This design was run with a modified .lib file in place of the original IHP SG13G2 PDK's. Gate delays, capacitances and power were changed (see the excerpt below), so these are not the results of the original IHP SG13G2. The PDK's .lef, .gds and wire RC files are unchanged.

File: src/rtl/fifo_reader.sv
// Pops a commanded burst from a push/pop FIFO into a 2-entry (head + skid) valid/ready output buffer.
// Optional FIFO_READER_STALL_CNT_EN adds a saturating 16-bit backpressure cycle counter (io_stall_cycles).
module fifo_reader #(
  parameter int DATA_WIDTH  = 8,
  parameter int COUNT_WIDTH = 8
) (
  input  logic                   clk,
  input  logic                   reset,
  input  logic [DATA_WIDTH-1:0]  fifo_dout,
  input  logic                   fifo_empty,
  output logic                   fifo_pop,
  input  logic                   io_start,
  input  logic [COUNT_WIDTH-1:0] io_count,
  input  logic                   io_abort,
  output logic [DATA_WIDTH-1:0]  io_out_data,
  output logic                   io_out_valid,
  input  logic                   io_out_ready,
  output logic                   io_busy,
`ifdef FIFO_READER_STALL_CNT_EN
  output logic [15:0]            io_stall_cycles,
`endif
  output logic                   io_done
);

  typedef enum logic [1:0] {IDLE, DRAIN, FLUSH, DONE} state_t;

  state_t                 state_q;
  logic [COUNT_WIDTH-1:0] remaining_q;
  logic [1:0]             occ_q, occ_d;
  logic [DATA_WIDTH-1:0]  head_q, head_d, skid_q, skid_d;
  logic                   deq;

  assign io_out_valid = (occ_q != 2'd0);
  assign io_out_data  = head_q;
  assign io_busy      = (state_q != IDLE);
  assign io_done      = (state_q == DONE);
  assign deq          = io_out_valid & io_out_ready;

  // Gated by reset so a reset edge never consumes a FIFO word.
  assign fifo_pop = reset & (state_q == DRAIN) & !fifo_empty & (remaining_q != '0) & !io_abort
                    & ((occ_q < 2'd2) | io_out_ready);

  always_comb begin
    occ_d  = occ_q;
    head_d = head_q;
    skid_d = skid_q;
    case ({fifo_pop, deq})
      2'b10: begin
        if (occ_q == 2'd0) head_d = fifo_dout;
        else               skid_d = fifo_dout;
        occ_d = occ_q + 2'd1;
      end
      2'b01: begin
        head_d = skid_q;
        occ_d  = occ_q - 2'd1;
      end
      2'b11: begin
        if (occ_q == 2'd1) begin
          head_d = fifo_dout;
        end else begin
          head_d = skid_q;
          skid_d = fifo_dout;
        end
      end
      default: ;
    endcase
  end

  always_ff @(posedge clk) begin
    if (!reset) begin
      state_q     <= IDLE;
      remaining_q <= '0;
      occ_q       <= 2'd0;
      head_q      <= '0;
      skid_q      <= '0;
`ifdef FIFO_READER_STALL_CNT_EN
      io_stall_cycles <= 16'd0;
`endif
    end else begin
      occ_q  <= occ_d;
      head_q <= head_d;
      skid_q <= skid_d;
      case (state_q)
        IDLE: begin
          if (io_start) begin
            if (io_count != '0) begin
              state_q     <= DRAIN;
              remaining_q <= io_count;
            end else begin
              state_q <= DONE;
            end
          end
        end
        DRAIN: begin
          if (io_abort) begin
            state_q <= FLUSH;
          end else if (fifo_pop) begin
            remaining_q <= remaining_q - COUNT_WIDTH'(1);
            if (remaining_q == COUNT_WIDTH'(1)) state_q <= FLUSH;
          end
        end
        FLUSH: begin
          if (occ_d == 2'd0) state_q <= DONE;
        end
        default: state_q <= IDLE;
      endcase
`ifdef FIFO_READER_STALL_CNT_EN
      if (state_q == IDLE && io_start)
        io_stall_cycles <= 16'd0;
      else if (io_out_valid && !io_out_ready && io_stall_cycles != 16'hFFFF)
        io_stall_cycles <= io_stall_cycles + 16'd1;
`endif
    end
  end

endmodule

File: config.mk
export PLATFORM = ihp-sg13g2
export DESIGN_NAME = fifo_reader
export DESIGN_NICKNAME = d
export VERILOG_FILES = /design/src/rtl/fifo_reader.sv
export SDC_FILE = /design/constraint.sdc
export NUM_CORES = 1
export LEC_CHECK = 0
export BUFFER_PORTS_ARGS = -buffer_cell sg13g2_buf_4
export CAP_MARGIN = 15
export CORE_MARGIN = 20
export CORE_UTILIZATION = 60
export DETAILED_ROUTE_END_ITERATION = 8
export LIB_FILES = /design/modified/sg13g2_stdcell_typ_1p20V_25C.lib
export MAX_ROUTING_LAYER = Metal4
export PLACE_DENSITY_LB_ADDON = 0.2
export SLEW_MARGIN = 40
export SYNTH_ARGS = -nofsm -noshare
export SYNTH_HDL_FRONTEND = slang
export SYNTH_SLANG_ARGS = --single-unit
File: constraint.sdc
create_clock -name clk -period 4.5 [get_ports clk]
set_input_delay 1.35 -clock clk [delete_from_list [all_inputs] [get_ports clk]]
set_output_delay 1.35 -clock clk [all_outputs]
set_load 0.02 [all_outputs]
File: ihp-sg13g2_excerpts/config.mk
# From ihp-sg13g2/config.mk (excerpt)
# The design's config.mk overrides what is set with ?=.
export DONT_USE_CELLS += \
sg13g2_lgcp_1 \
sg13g2_sighold \
sg13g2_slgcp_1 \
sg13g2_dfrbp_2
export CORE_MARGIN ?= 17.5
export PLACE_DENSITY ?= 0.65
export MIN_ROUTING_LAYER    ?= Metal2
export MAX_ROUTING_LAYER    ?= Metal5
File: ihp-sg13g2_excerpts/tech.lef
# From ihp-sg13g2/lef/sg13g2_tech.lef (excerpt)
LAYER Metal2
  TYPE ROUTING ;
  DIRECTION VERTICAL ;
  PITCH 0.48 ;
  WIDTH 0.20 ;
END Metal2
LAYER Metal3
  TYPE ROUTING ;
  DIRECTION HORIZONTAL ;
  PITCH 0.42 ;
  WIDTH 0.20 ;
END Metal3
LAYER Metal4
  TYPE ROUTING ;
  DIRECTION VERTICAL ;
  PITCH 0.48 ;
  WIDTH 0.20 ;
END Metal4
LAYER Metal5
  TYPE ROUTING ;
  DIRECTION HORIZONTAL ;
  PITCH 0.42 ;
  WIDTH 0.20 ;
END Metal5
# From ihp-sg13g2/lef/sg13g2_stdcell.lef (excerpt)
SITE CoreSite
  CLASS CORE ;
  SIZE 0.48 BY 3.78 ;
END CoreSite
File: ihp-sg13g2_excerpts/setRC.tcl
# From ihp-sg13g2/setRC.tcl (excerpt)
# Resistance in kohm and capacitance in pF, per um of wire. Final timing uses extracted values instead.
set_layer_rc -layer Metal2 -resistance 2.53519E-03 -capacitance 1.69121E-04
set_layer_rc -layer Metal3 -resistance 1.54329E-03 -capacitance 1.82832E-04
set_layer_rc -layer Metal4 -resistance 6.31424E-04 -capacitance 1.66454E-04
set_layer_rc -layer Metal5 -resistance 6.84051E-04 -capacitance 8.57431E-05
set_wire_rc -signal -resistance 2.07259E-03 -capacitance 1.73072E-04
set_wire_rc -clock -resistance 2.48603E-03 -capacitance 1.44812E-04
File: ihp-sg13g2_excerpts/modified/cells.lib
/* modified .lib: these are not the original PDK's values */
/* An excerpt, not the whole library; the values are the modified ones that the flow read. Cells:
   for some kinds of gate, the type with the most instances after synthesis of run 1. Some cells of
   the worst setup path after layout of run 1 are included. Delay tables are given for some arcs of
   that path, cut to the rows and columns near its slews and loads. Further tables are examples,
   with their first few index points only. Other cells, attributes and tables are omitted. */
/* /design/modified/sg13g2_stdcell_typ_1p20V_25C.lib (modified) */
library (sg13g2_stdcell_typ_1p20V_25C) {
  delay_model : table_lookup;
  capacitive_load_unit (1,pf);
  leakage_power_unit : "1pW";
  time_unit : "1ns";
  voltage_unit : "1V";
  input_threshold_pct_fall : 50;
  input_threshold_pct_rise : 50;
  nom_voltage : 1.2;
  output_threshold_pct_fall : 50;
  output_threshold_pct_rise : 50;
  slew_lower_threshold_pct_fall : 20;
  slew_lower_threshold_pct_rise : 20;
  slew_upper_threshold_pct_fall : 80;
  slew_upper_threshold_pct_rise : 80;
  power_lut_template (POWER_7x7ds1) {
    variable_1 : input_transition_time;
    variable_2 : total_output_net_capacitance;
  }
  lu_table_template (TIMING_DELAY_7x7ds1) {
    variable_1 : input_net_transition;
    variable_2 : total_output_net_capacitance;
  }
  power_lut_template (passive_POWER_7x1ds1) {
    variable_1 : input_transition_time;
  }
  cell (sg13g2_a21oi_1) {
    area : 9.072;
    cell_leakage_power : 138.517;
    pin (Y) {
      direction : "output";
      function : "!((A1*A2)+B1)";
      max_capacitance : 0.3;
      timing () {
        related_pin : "A1";
        timing_sense : negative_unate;
        timing_type : combinational;
        cell_rise (TIMING_DELAY_7x7ds1) {
          index_1 ("0.0186, 0.0966, 0.174");
          index_2 ("0.001, 0.0234, 0.039");
          values ( \
            "0.0722417, 0.275203, 0.413853", \
            "0.111878, 0.325189, 0.464493", \
            "0.133574, 0.367216, 0.508292" \
          );
        }
      }
    }
    pin (A1) {
      direction : "input";
      capacitance : 0.00403865;
    }
    pin (A2) {
      direction : "input";
      capacitance : 0.00408632;
    }
    pin (B1) {
      direction : "input";
      capacitance : 0.00385691;
    }
  }
  cell (sg13g2_and2_1) {
    area : 9.072;
    cell_leakage_power : 145.867;
    pin (X) {
      direction : "output";
      function : "(A*B)";
      max_capacitance : 0.3;
      timing () {
        related_pin : "B";
        timing_sense : positive_unate;
        timing_type : combinational;
        cell_rise (TIMING_DELAY_7x7ds1) {
          index_1 ("0.0966, 0.174, 0.3294");
          index_2 ("0.001, 0.0234, 0.039, 0.0648");
          values ( \
            "0.116031, 0.195412, 0.245168, 0.326844", \
            "0.14006, 0.220807, 0.270628, 0.352453", \
            "0.174721, 0.258345, 0.308077, 0.389854" \
          );
        }
      }
    }
    pin (A) {
      direction : "input";
      capacitance : 0.00333075;
    }
    pin (B) {
      direction : "input";
      capacitance : 0.00332232;
    }
  }
  cell (sg13g2_buf_1) {
    area : 7.2576;
    cell_leakage_power : 115.833;
    pin (X) {
      direction : "output";
      function : "A";
      max_capacitance : 0.3;
    }
    pin (A) {
      direction : "input";
      capacitance : 0.00233129;
    }
  }
  cell (sg13g2_buf_4) {
    area : 14.5152;
    pin (X) {
      direction : "output";
      function : "A";
      max_capacitance : 1.2;
      timing () {
        related_pin : "A";
        timing_sense : positive_unate;
        timing_type : combinational;
        cell_rise (TIMING_DELAY_7x7ds1) {
          index_1 ("0.0186, 0.0966, 0.174");
          index_2 ("0.001, 0.0936, 0.156");
          values ( \
            "0.0616505, 0.127431, 0.16573", \
            "0.0979289, 0.164738, 0.202838", \
            "0.1236, 0.192561, 0.230513" \
          );
        }
      }
    }
    pin (A) {
      direction : "input";
      capacitance : 0.00381321;
    }
  }
  cell (sg13g2_dfrbpq_1) {
    area : 48.9888;
    cell_leakage_power : 607.514;
    pin (Q) {
      direction : "output";
      function : "IQ";
      max_capacitance : 0.3;
      timing () {
        related_pin : "CLK";
        timing_sense : non_unate;
        timing_type : rising_edge;
        cell_rise (TIMING_DELAY_7x7ds1) {
          index_1 ("0.0186, 0.0966, 0.174");
          index_2 ("0.001, 0.0234, 0.039");
          values ( \
            "0.142244, 0.201616, 0.241034", \
            "0.176434, 0.236329, 0.275852", \
            "0.199792, 0.259578, 0.299091" \
          );
        }
      }
    }
    pin (CLK) {
      direction : "input";
      capacitance : 0.00274198;
      internal_power () {
        rise_power (passive_POWER_7x1ds1) {
          index_1 ("0.0186, 0.0966, 0.174");
          values ( \
            "0.0127038, 0.0122596, 0.0122899" \
          );
        }
      }
    }
    pin (D) {
      direction : "input";
      capacitance : 0.00140542;
    }
    pin (RESET_B) {
      direction : "input";
      capacitance : 0.00503579;
    }
    ff (IQ,IQN) {
      clear : "RESET_B'";
      clocked_on : "CLK";
      next_state : "D";
    }
  }
  cell (sg13g2_inv_1) {
    area : 5.4432;
    cell_leakage_power : 86.3144;
    pin (Y) {
      direction : "output";
      function : "!(A)";
      max_capacitance : 0.3;
      timing () {
        related_pin : "A";
        timing_sense : negative_unate;
        timing_type : combinational;
        cell_rise (TIMING_DELAY_7x7ds1) {
          index_1 ("0.0186, 0.0966, 0.174");
          index_2 ("0.001, 0.0234, 0.039");
          values ( \
            "0.0277623, 0.114611, 0.172985", \
            "0.0537751, 0.171962, 0.232662", \
            "0.0667701, 0.217391, 0.28517" \
          );
        }
      }
    }
    pin (A) {
      direction : "input";
      capacitance : 0.00263805;
    }
  }
  cell (sg13g2_mux2_1) {
    area : 18.144;
    cell_leakage_power : 450.8;
    pin (X) {
      direction : "output";
      function : "(!S*A0)+(S*A1)";
      max_capacitance : 0.3;
      timing () {
        related_pin : "A0";
        timing_sense : positive_unate;
        timing_type : combinational;
        cell_rise (TIMING_DELAY_7x7ds1) {
          index_1 ("0.0186, 0.0966, 0.174");
          index_2 ("0.001, 0.0234, 0.039");
          values ( \
            "0.112756, 0.213546, 0.276899", \
            "0.163441, 0.264706, 0.328197", \
            "0.197932, 0.300472, 0.364167" \
          );
        }
      }
      internal_power () {
        related_pin : "S";
        rise_power (POWER_7x7ds1) {
          index_1 ("0.0186, 0.0966");
          index_2 ("0.001, 0.0234, 0.039");
          values ( \
            "0.00689835, 0.0071876, 0.0072085", \
            "0.00682893, 0.00710351, 0.0071479" \
          );
        }
      }
    }
    pin (A0) {
      direction : "input";
      capacitance : 0.00264152;
    }
    pin (A1) {
      direction : "input";
      capacitance : 0.00274038;
    }
    pin (S) {
      direction : "input";
      capacitance : 0.00479779;
    }
  }
  cell (sg13g2_nand2_1) {
    area : 7.2576;
    cell_leakage_power : 121.868;
    pin (Y) {
      direction : "output";
      function : "!(A*B)";
      max_capacitance : 0.3;
    }
    pin (A) {
      direction : "input";
      capacitance : 0.00268391;
    }
    pin (B) {
      direction : "input";
      capacitance : 0.00276965;
    }
  }
  cell (sg13g2_nand2b_1) {
    area : 9.072;
    pin (Y) {
      direction : "output";
      function : "!(!A_N*B)";
      max_capacitance : 0.3;
      timing () {
        related_pin : "B";
        timing_sense : negative_unate;
        timing_type : combinational;
        cell_fall (TIMING_DELAY_7x7ds1) {
          index_1 ("0.0186, 0.0966");
          index_2 ("0.001, 0.0234");
          values ( \
            "0.0370983, 0.129856", \
            "0.0599457, 0.164607" \
          );
        }
      }
    }
    pin (A_N) {
      direction : "input";
      capacitance : 0.00208523;
    }
    pin (B) {
      direction : "input";
      capacitance : 0.00281359;
    }
  }
  cell (sg13g2_nor2_1) {
    area : 7.2576;
    cell_leakage_power : 84.582;
    pin (Y) {
      direction : "output";
      function : "!(A+B)";
      max_capacitance : 0.3;
    }
    pin (A) {
      direction : "input";
      capacitance : 0.00374004;
    }
    pin (B) {
      direction : "input";
      capacitance : 0.00359044;
    }
  }
  cell (sg13g2_nor4_2) {
    area : 21.7728;
    pin (Y) {
      direction : "output";
      function : "!(A+B+C+D)";
      max_capacitance : 0.6;
      timing () {
        related_pin : "B";
        timing_sense : negative_unate;
        timing_type : combinational;
        cell_rise (TIMING_DELAY_7x7ds1) {
          index_1 ("0.0186, 0.0966");
          index_2 ("0.001, 0.0468, 0.078");
          values ( \
            "0.123426, 0.442202, 0.656239", \
            "0.152856, 0.473173, 0.687638" \
          );
        }
      }
    }
    pin (A) {
      direction : "input";
      capacitance : 0.00708342;
    }
    pin (B) {
      direction : "input";
      capacitance : 0.00703211;
    }
    pin (C) {
      direction : "input";
      capacitance : 0.00697663;
    }
    pin (D) {
      direction : "input";
      capacitance : 0.00680678;
    }
  }
  cell (sg13g2_o21ai_1) {
    area : 9.072;
    cell_leakage_power : 131.706;
    pin (Y) {
      direction : "output";
      function : "!((A1+A2)*B1)";
      max_capacitance : 0.3;
      timing () {
        related_pin : "A1";
        timing_sense : negative_unate;
        timing_type : combinational;
        cell_rise (TIMING_DELAY_7x7ds1) {
          index_1 ("0.0186, 0.0966");
          index_2 ("0.001, 0.0234");
          values ( \
            "0.0808782, 0.270589", \
            "0.115371, 0.309799" \
          );
        }
      }
      internal_power () {
        related_pin : "B1";
        rise_power (POWER_7x7ds1) {
          index_1 ("0.0186, 0.0966, 0.174");
          index_2 ("0.001, 0.0234");
          values ( \
            "0.00167436, 0.0021821", \
            "0.00152273, 0.00194875", \
            "0.00166932, 0.00180573" \
          );
        }
      }
    }
    pin (A1) {
      direction : "input";
      capacitance : 0.00397843;
    }
    pin (A2) {
      direction : "input";
      capacitance : 0.00394191;
    }
    pin (B1) {
      direction : "input";
      capacitance : 0.00378736;
    }
  }
  cell (sg13g2_or2_1) {
    area : 9.072;
    cell_leakage_power : 166.598;
    pin (X) {
      direction : "output";
      function : "(A+B)";
      max_capacitance : 0.3;
      timing () {
        related_pin : "A";
        timing_sense : positive_unate;
        timing_type : combinational;
        cell_rise (TIMING_DELAY_7x7ds1) {
          index_1 ("0.0186, 0.0966");
          index_2 ("0.001, 0.0234");
          values ( \
            "0.0755314, 0.163937", \
            "0.125331, 0.214438" \
          );
        }
      }
    }
    pin (A) {
      direction : "input";
      capacitance : 0.00311063;
    }
    pin (B) {
      direction : "input";
      capacitance : 0.00289437;
    }
  }
  cell (sg13g2_tiehi) {
    area : 7.2576;
    cell_leakage_power : 51.6788;
    pin (L_HI) {
      direction : "output";
      function : "1";
    }
  }
  cell (sg13g2_xnor2_1) {
    area : 14.5152;
    cell_leakage_power : 241.511;
    pin (Y) {
      direction : "output";
      function : "!(A^B)";
      max_capacitance : 0.3;
      timing () {
        related_pin : "A";
        timing_sense : non_unate;
        timing_type : combinational;
        cell_rise (TIMING_DELAY_7x7ds1) {
          index_1 ("0.0186, 0.0966");
          index_2 ("0.001, 0.0234");
          values ( \
            "0.0636434, 0.218106", \
            "0.0958672, 0.255742" \
          );
        }
      }
    }
    pin (A) {
      direction : "input";
      capacitance : 0.00713967;
    }
    pin (B) {
      direction : "input";
      capacitance : 0.00646215;
    }
  }
}
(results with the modified .lib)
Use of the excerpt's cells after synthesis of run 1
- instances and area (library cell ; count ; area (um^2)):
    dfrbpq_1 ; 28 ; 1371.7
    inv_1 ; 24 ; 130.6
    o21ai_1 ; 23 ; 208.7
    and2_1 ; 15 ; 136.1
    nor2_1 ; 15 ; 108.9
    a21oi_1 ; 14 ; 127.0
    nand2_1 ; 11 ; 79.8
    mux2_1 ; 9 ; 163.3
    buf_1 ; 7 ; 50.8
    nand2b_1 ; 6 ; 54.4
    nor4_2 ; 2 ; 43.5
    buf_4 ; 2 ; 29.0
    or2_1 ; 2 ; 18.1
    xnor2_1 ; 1 ; 14.5
    tiehi ; 1 ; 7.3
    types not in the excerpt (12) ; 30 ; 353.7
    total ; 190 ; 2897.5

Worst setup path after layout of run 1, arc by arc
With extracted wires. A load is pins plus wire; the timer also models wire resistance, so a delay can differ from the table's value at that load.
- path type: input to output
- input arrival: 1.3500 ns
- arcs (library cell ; timing arc ; edge in and out ; wire delay to the input (ns) ; input transition (ns) ; load capacitance (pF) ; arc delay (ns) ; output arrival (ns)):
    buf_4 ; A->X ; rise->rise ; 0.0000 ; 0.0001 ; 0.0333 ; 0.0756 ; 1.4257
    nand2b_1 ; B->Y ; rise->fall ; 0.0002 ; 0.0414 ; 0.0141 ; 0.0999 ; 1.5258
    nor4_2 ; B->Y ; fall->rise ; 0.0002 ; 0.0913 ; 0.0243 ; 0.3133 ; 1.8394
    and2_1 ; B->X ; rise->rise ; 0.0004 ; 0.3028 ; 0.0330 ; 0.2824 ; 2.1222
    buf_4 ; A->X ; rise->rise ; 0.0003 ; 0.1627 ; 0.0225 ; 0.1356 ; 2.2581
- arrival: 2.2585 ns
- data required time: 3.1500 ns
- setup slack: 0.8915 ns

(results with the modified .lib)
==> flow_summary.json, run 1 <==
{
  "status": "finished clean",
  "ys.flop_type": "dfrbpq_1",
  "r2r-end": "io_out_data[4]",
  "grt_pass1_vias": 1487,
  "reg2reg_from": "remaining_q[5]",
  "drv_fanout": 0,
  "drt-pass1-iter-count": 4,
  "hold_violations": 0,
  "hpwl_um": 4510,
  "critPathLaunchType": "primary input",
  "min_to": "io_out_data[6]",
  "grt_overflow": 0,
  "maxCapViolCount": 0,
  "taps": 0,
  "tightest_slew_ns": 0.598,
  "p_leak_nw": 79.8,
  "clock_skew_ns": 0.00216,
  "clock-sinks": 28,
  "rows": 17,
  "metal3_usage_pct": 9.31,
  "yosys_warnings": 1,
  "num-fill-cells": 190,
  "final_core_util_pct": 80.6,
  "diodes": 0,
  "fin_hold_ws_ns": 0.347,
  "busiest_layer": "Metal2",
  "stdcell_count": 252,
  "insertion_delay_ns": 0.17,
  "slew_violations": 0,
  "holdCritPathClass": "reg -> reg",
  "clk_pin_slew_ns": 0.06,
  "routedWlPerCell_um": 21.6,
  "drt-metal2-wl_um": 3160,
  "whs_path_depth": 2,
  "remaining_drc_errors": 0,
  "syn_avg_cell_area_um2": 15.3,
  "area_growth_syn_to_layout_pct": 23.5,
  "fin_crit_sh_pct": 80.2,
  "grt_usage_pct": 9.19,
  "post_cts_resized": 0,
  "synth_seq_cells": 28,
  "timing.slew.headroom_pct": 76.1,
  "finalSetupViolCount": 0,
  "placed_cells": 247,
  "metal3_length_um": 2100,
  "syn_inst": 190,
  "required_ns": 3.15,
  "coreArea_mm2": 0.00444,
  "gp_congestion": 0.596,
  "grt_max_degree": 9,
  "die_x_um": 109,
  "die_h_um": 109,
  "yosys-top-cells-area": "dfrbpq_1 (47%), o21ai_1 (7.2%), mux2_1 (5.6%)",
  "grt_util_metal4_pct": 0.397,
  "yosys.area.top_type": "dfrbpq_1",
  "grt_pass1_wl_um": 8910,
  "nets": 276,
  "r2r_cells": 5,
  "cts_hold_buf": 0,
  "grtUsagemetal2_pct": 17.8,
  "fmax_mhz": 277,
  "routed_wl_um": 5450,
  "worst-r2r-setup-slack_ns": 2.51,
  "min_from": "skid_q[6]",
  "dr_wl_metal4_um": 192,
  "rsz0062_at_grt": "no",
  "cts_buffer_depth": 2,
  "synth_area_mm2": 0.00290,
  "clock-root-buffer": "buf_2",
  "tritoncts": "done",
  "post_cts.repair.setup_buffers": 0,
  "ir_drop_mv": 2.17,
  "port_buffers": 33,
  "ys_seq_area_share_pct": 47.3,
  "endpoint_kind": "output port",
  "p_total_mw": 0.577,
  "via_count": 1457,
  "viasPerCell": 5.78,
  "arrival_ns": 2.26,
  "grt_antenna_before_repair": 0,
  "htreeDepth": 2,
  "drive_gt1_share_pct": 16.3,
  "io_pins": 34,
  "synth_top_cell_area_share_pct": 47.3,
  "finalCriticalPeriod_ns": 3.61,
  "final_cell_mix": "buf_4 (33), dfrbpq_1 (28), tiehi (28)",
  "synthDistinctLibCells": 27,
  "cts_buffers": 5,
  "power_density_mw_per_mm2": 161,
  "initial_core_util_pct": 65.2,
  "path_max_fanout": 7,
  "route.antenna.remaining_nets": 0,
  "path_class": "in -> out",
  "die_area_mm2": 0.0120,
  "final_common_cell": "buf_4",
  "finalSetupTns_ns": 0,
  "drtIter0Drc": 63
}
==> layer usage <==
metal   up-vias  part of all wire [%]
Metal2      654                    58
Metal3       42                    38
Metal1      761                     -
Metal4        0                   3.5
Metal5        -                     0
==> power by group <==
part,internal (mW),total [mW],switching (mW)
registers,0.405,0.414,0.00887
logic,0.0375,0.0931,0.0556
clock network,0.0229,0.0705,0.0476
==> cell type report <==
type                            count  area [µm²]  area share, %
Clock buffer                        5        45.4           1.27
Inverter                           24         131           3.65
Multi-Input combinational cell    127        1300           36.3
Sequential cell                    28        1370           38.3
Tie cell                           28         203           5.68
Timing Repair Buffer               40         530           14.8
==> cells in the mapped netlist (all sizes together), types with 4 or more instances <==
| cell type | count |
|---|---|
| mux2 | 9 |
| inv | 24 |
| a21oi | 15 |
| dfrbpq | 28 |
| nand2 | 11 |
| and2 | 15 |
| o21ai | 23 |
| nand3 | 4 |
| nor4 | 4 |
| a221oi | 8 |
| nor2 | 15 |
| buf | 10 |
| nand2b | 6 |
==> worst max path at each step <==
stage / from / end / depth (start not counted)
global placement: reset / fifo_pop / 5
global route: reset / fifo_pop / 5
CTS: reset / fifo_pop / 5
floorplan: fifo_empty / fifo_pop / 4
finish: reset / fifo_pop / 5
detailed placement: reset / fifo_pop / 5
==> through the flow <==
step | area [µm²] | setup WS [ns]
6_report | 3580 | 0.892
3_3_place_gp | 3530 | 0.974
3_5_place_dp | 3530 | 0.914
5_1_grt | 3580 | 0.839
2_1_floorplan | 3090 | 1.18
4_1_cts | 3580 | 0.911
==> registers in the layout, indices dropped and copies added (netlist names) <==
| name | count |
|---|---|
| skid_q | 8 |
| state_q | 2 |
| io_out_data | 8 |
| occ_q | 2 |
| remaining_q | 8 |
==> worst max-delay path: stages <==
cell and delay, ns:
buf_4 0.08, nand2b_1 0.10, nor4_2 0.31, and2_1 0.28, buf_4 0.14
==> logic make-up (layout without fill, tap and decap cells) <==
logic type / Yosys count / count (layout) / share of synthesized area (%)
simple gates: 65 / 65 / 20.2
buf+inv: 34 / 69 / 7.58
compound gates: 52 / 52 / 18.5
flops: 28 / 28 / 47.3
mux: 9 / 9 / 5.64
other cells: 1 / 28 / 0.250
xor+xnor: 1 / 1 / 0.501
(Power assumes the default switching activity.)
==> run 2: changes to the inputs <==
- ABC_AREA: not set -> 1
- CORE_UTILIZATION: 60 -> 51
- clock period: 4.5 -> 3.1 ns (I/O delays scaled with it)
(results with the modified .lib)
==> run 2 against run 1 <==
Net effect:
- critical path type unchanged
- count of clock-buffer cells in the layout stayed put
- clock power is 86% higher
- sequential cell count stayed put
- largest power group unchanged
==> flow_summary.json, run 2 <==
{
  "cp_slowest_stage_delay_ns": 0.13,
  "ys_seq_area_share_pct": 41.3,
  "clk_pin_slew_ns": 0.04,
  "worstPathCellList": "buf_4, inv_1, nand2_1, nand3_1, nor2_2, nand2_2, inv_4, buf_4",
  "fmax_mhz": 395,
  "htreeDepth": 2,
  "grt_antenna_before_repair": 0,
  "layout_setup_ws_ns": 0.567,
  "reg2reg_from": "remaining_q[4]",
  "fin_crit_sh_pct": 81.7,
  "drt-pass1-iter-count": 4,
  "holdCritPathClass": "reg -> reg",
  "yosys-top-cells-area": "dfrbpq_1 (41%), nand2_1 (16%), nand3_1 (12%)",
  "clock_skew_ns": 0.00309,
  "yosys.area.top_type": "dfrbpq_1",
  "cp_top_family": "simple AND/OR/NAND/NOR gates",
  "final_common_cell": "nand2_1",
  "routed_wl_um": 5950,
  "insertion_delay_ns": 0.17,
  "remaining_drc_errors": 0,
  "via_count": 1666,
  "maxCapViolCount": 0,
  "path_class": "in -> out",
  "coreArea_mm2": 0.00606,
  "cp_common_cell": "buf_4",
  "port_buffers": 33,
  "io_pins": 34,
  "cts_buffer_depth": 2,
  "cp_slowest_cell": "nand2_2",
  "final_core_util_pct": 67.1,
  "synth_comb_area_leader": "simple AND/OR/NAND/NOR gates",
  "netlist_top_cells_count": "nand2_1 (71), nand3_1 (43), inv_1 (35), dfrbpq_1 (28)",
  "routedWlPerCell_um": 17.9,
  "initial_core_util_pct": 54.9,
  "synthSimpleGateAreaFrac_pct": 43.0,
  "diodes": 0,
  "status": "finished clean",
  "critPathLaunchType": "primary input",
  "die_area_mm2": 0.0146,
  "tritoncts": "done",
  "endpoint_kind": "output port",
  "ir_drop_mv": 4.21,
  "post_cts_resized": 0,
  "finalSetupTns_ns": 0,
  "place_ws_ns": 0.565,
  "die_x_um": 121,
  "worst-r2r-setup-slack_ns": 1.60,
  "syn_inst": 263,
  "cts_hold_buf": 0,
  "ys.flop_type": "dfrbpq_1",
  "timing.slew.headroom_pct": 90.5,
  "min_from": "skid_q[3]",
  "power_density_mw_per_mm2": 242,
  "gp_congestion": 0.580,
  "synth_seq_cells": 28,
  "clock-sinks": 28,
  "grt_pass1_wl_um": 9890,
  "crit_buf_inv": 4,
  "grt_overflow": 0,
  "drtIter0Drc": 44,
  "hold_violations": 0,
  "rows": 20,
  "required_ns": 2.17,
  "route.antenna.remaining_nets": 0,
  "tightest_slew_ns": 0.238,
  "clock-root-buffer": "buf_4",
  "synth_xor_area_share_pct": 0.873,
  "post_cts.repair.setup_buffers": 0,
  "cts_buffers": 5,
  "drive_gt1_share_pct": 16.2,
  "yosysMostFrequentCell": "nand2_1",
  "slew_violations": 0,
  "synthDistinctLibCells": 23,
  "synth_top_cell_area_share_pct": 41.3,
  "yosys_warnings": 1,
  "taps": 0,
  "hpwl_um": 4930,
  "finalSetupViolCount": 0,
  "grt_max_degree": 9,
  "arrival_ns": 1.60,
  "die_h_um": 121,
  "grt_pass1_vias": 1742,
  "syn_avg_cell_area_um2": 12.6,
  "viasPerCell": 5.00,
  "path_max_fanout": 5,
  "synth_compound_area_share_pct": 5.02,
  "p_leak_nw": 142,
  "final_cell_mix": "nand2_1 (71), nand3_1 (43), buf_4 (38)",
  "rsz0062_at_grt": "no",
  "finalCriticalPeriod_ns": 2.53,
  "drv_fanout": 0,
  "synth_area_mm2": 0.00332,
  "grt_usage_pct": 8.35,
  "area_growth_syn_to_layout_pct": 22.3,
  "muxShareOfSynthArea_pct": 0,
  "nets": 357,
  "startpoint": "io_out_ready"
}
run 2: cell types whose count changed after synthesis, moves of 8 or more:
cell      before  now
o21ai_1       23    9
nand2_2        0    8
a221oi_1       8    0
inv_1         24   35
and2_1        15    0
nand2_1       11   71
mux2_1         9    0
nand3_1        4   43
run 2: final timing paths:
| path | to | depth (start not counted) |
|---|---|---|
| setup reg to reg | remaining_q[5] | 12 |
| hold / removal | skid_q[3] | 2 |
| setup / recovery | fifo_pop | 8 |
| hold reg to reg | skid_q[3] | 2 |
run 2: worst min-delay path: stages (launching register included):
cell and delay, ns:
dfrbpq_1 0.17, nand2_1 0.04, a21oi_1 0.08
run 2: routing by layer:
metal   share of wire [%]  track usage, %  wire length (µm)
Metal2                 54            15.0              3220
Metal3                 44            9.66              2620
Metal4                1.9               0               113
Metal5                  0               -                 0
run 2: cell families after synthesis:
family | count (synthesis)
buffers and inverters | 46
AO/OA/AOI/OAI | 18
XOR/XNOR | 2
flip-flops | 28
AND/OR/NAND/NOR | 168
other | 1
run 2: where the power goes:
part | switching [mW] | internal, mW
Clock | 0.0699 | 0.0609
Combinational | 0.130 | 0.0906
Sequential | 0.0176 | 0.616
Total | 0.218 | 0.768
run 2: metrics by stage:
stage	cell area, µm²	hold slack (ns)	power, mW	cells
6_report	4070	0.328	0.986	333
5_1_grt	4070	0.353	1.04	333
4_1_cts	4070	0.333	0.993	333
3_5_place_dp	3990	0.322	0.860	328
3_3_place_gp	3990	0.314	0.854	328
2_1_floorplan	3520	0.292	0.791	290
run 2: final cells by class:
type                    instances  area, µm²
multi-input cells             188       1630
tie cells                      28        203
clock buffers                   5       72.6
flip-flops and latches         28       1370
repair buffers                 45        566
inverters                      39        227
fillers                       339       1990
==> run 3: changes to the inputs <==
- CORE_UTILIZATION: 51 -> 57
- clock period: 3.1 -> 2.52 ns (I/O delays scaled with it)
(results with the modified .lib)
==> run 3 against run 2 <==
Net effect:
- combinational power increased by 22%
- first-iteration DRC count is 77% higher
- routed wire length grew 4.0%
==> flow_summary.json, run 3 (synthesis gave the netlist of run 2 again) <==
{
  "routed_wl_um": 6190,
  "p_leak_nw": 109,
  "final_cell_mix": "nand2_1 (71), nand3_1 (43), buf_4 (38)",
  "finalCriticalPeriod_ns": 2.19,
  "layout_setup_ws_ns": 0.333,
  "place_ws_ns": 0.329,
  "drt-metal2-wl_um": 3430,
  "worst-r2r-setup-slack_ns": 1.05,
  "gp_congestion": 0.624,
  "area_growth_syn_to_layout_pct": 22.1,
  "viasPerCell": 5.14,
  "die_area_mm2": 0.0135,
  "post_cts.repair.setup_buffers": 0,
  "initial_core_util_pct": 61.0,
  "diodes": 0,
  "rsz0062_at_grt": "no",
  "slew_violations": 0,
  "port_buffers": 33,
  "holdCritPathClass": "reg -> reg",
  "hpwl_um": 4940,
  "grt_pass1_wl_um": 10400,
  "clock_skew_ns": 0.00333,
  "drtIter0Drc": 78,
  "clock-root-buffer": "buf_4",
  "path_max_fanout": 5,
  "taps": 0,
  "io_pins": 34,
  "cts_buffers": 5,
  "htreeDepth": 2,
  "finalSetupTns_ns": 0,
  "nets": 356,
  "arrival_ns": 1.43,
  "routedWlPerCell_um": 18.6,
  "maxCapViolCount": 0,
  "via_count": 1707,
  "grt_max_degree": 9,
  "endpoint_kind": "output port",
  "grt_pass1_vias": 1806,
  "critPathLaunchType": "primary input",
  "p_total_mw": 1.21,
  "cts_hold_buf": 0,
  "power_density_mw_per_mm2": 299,
  "ir_drop_mv": 2.59,
  "clock-sinks": 28,
  "clk_pin_slew_ns": 0.04,
  "route.antenna.remaining_nets": 0,
  "status": "finished clean",
  "die_h_um": 116,
  "cts_buffer_depth": 2,
  "tightest_slew_ns": 0.265,
  "coreArea_mm2": 0.00545,
  "insertion_delay_ns": 0.17,
  "drv_fanout": 0,
  "die_x_um": 116,
  "fin_crit_sh_pct": 86.8,
  "path_class": "in -> out",
  "final_common_cell": "nand2_1",
  "metal3_length_um": 2620,
  "dr_wl_metal4_um": 139,
  "hold_violations": 0,
  "tritoncts": "done",
  "required_ns": 1.76,
  "finalSetupViolCount": 0,
  "grt_usage_pct": 9.35,
  "timing.slew.headroom_pct": 89.4,
  "grt_antenna_before_repair": 0,
  "post_cts_resized": 0,
  "drt-pass1-iter-count": 4,
  "remaining_drc_errors": 0,
  "fmax_mhz": 457,
  "grt_overflow": 0,
  "rows": 19,
  "drive_gt1_share_pct": 16.3,
  "num-fill-cells": 285
}
## run 3: changes by cell type in the layout (fill, tap and decap cells not counted)
cell / change
buf_1: -1
## run 3: final timing paths
kind / start / end / cells past startpoint
worst min-delay path: skid_q[4] / skid_q[4] / 2
worst max register to register: remaining_q[3] / io_out_data[5] / 11
worst max-delay path: io_out_ready / fifo_pop / 8
worst min register to register: skid_q[4] / skid_q[4] / 2
## run 3: area by class of cell
cell class	instances	area, µm²	area share, %
Inverter	39	227	5.59
Multi-Input combinational cell	188	1630	40.1
Tie cell	28	203	5.01
Sequential cell	28	1370	33.8
Clock buffer	5	72.6	1.79
Timing Repair Buffer	44	559	13.8
## run 3: worst max-delay path, stage by stage
cell	delay (ns)
buf_4	0.07
inv_1	0.04
nand2_1	0.05
nand3_1	0.10
nor2_2	0.13
nand2_2	0.13
inv_4	0.07
buf_4	0.10
## run 3: power by group
group,switching [mW],internal (mW)
combinational,0.159,0.110
clock,0.0878,0.0750
sequential,0.0223,0.758
total,0.269,0.943
## run 3: through the flow
| step | area (µm²) | cells | utilization (%) | hold slack, ns |
|---|---|---|---|---|
| 2_1_floorplan | 3520 | 290 | - | 0.292 |
| 3_3_place_gp | 3990 | 327 | 73.2 | 0.300 |
| 3_5_place_dp | 3990 | 327 | 73.2 | 0.309 |
| 4_1_cts | 4060 | 332 | 74.5 | 0.321 |
| 5_1_grt | 4060 | 332 | 74.5 | 0.333 |
| 6_report | 4060 | 332 | 74.5 | 0.321 |
## run 3: routing by layer
layer	track usage (%)	vias up	part of all wire, %
Metal1	-	956	-
Metal2	17.4	717	55
Metal3	10.3	34	42
Metal4	0	0	2.2
Metal5	-	-	0
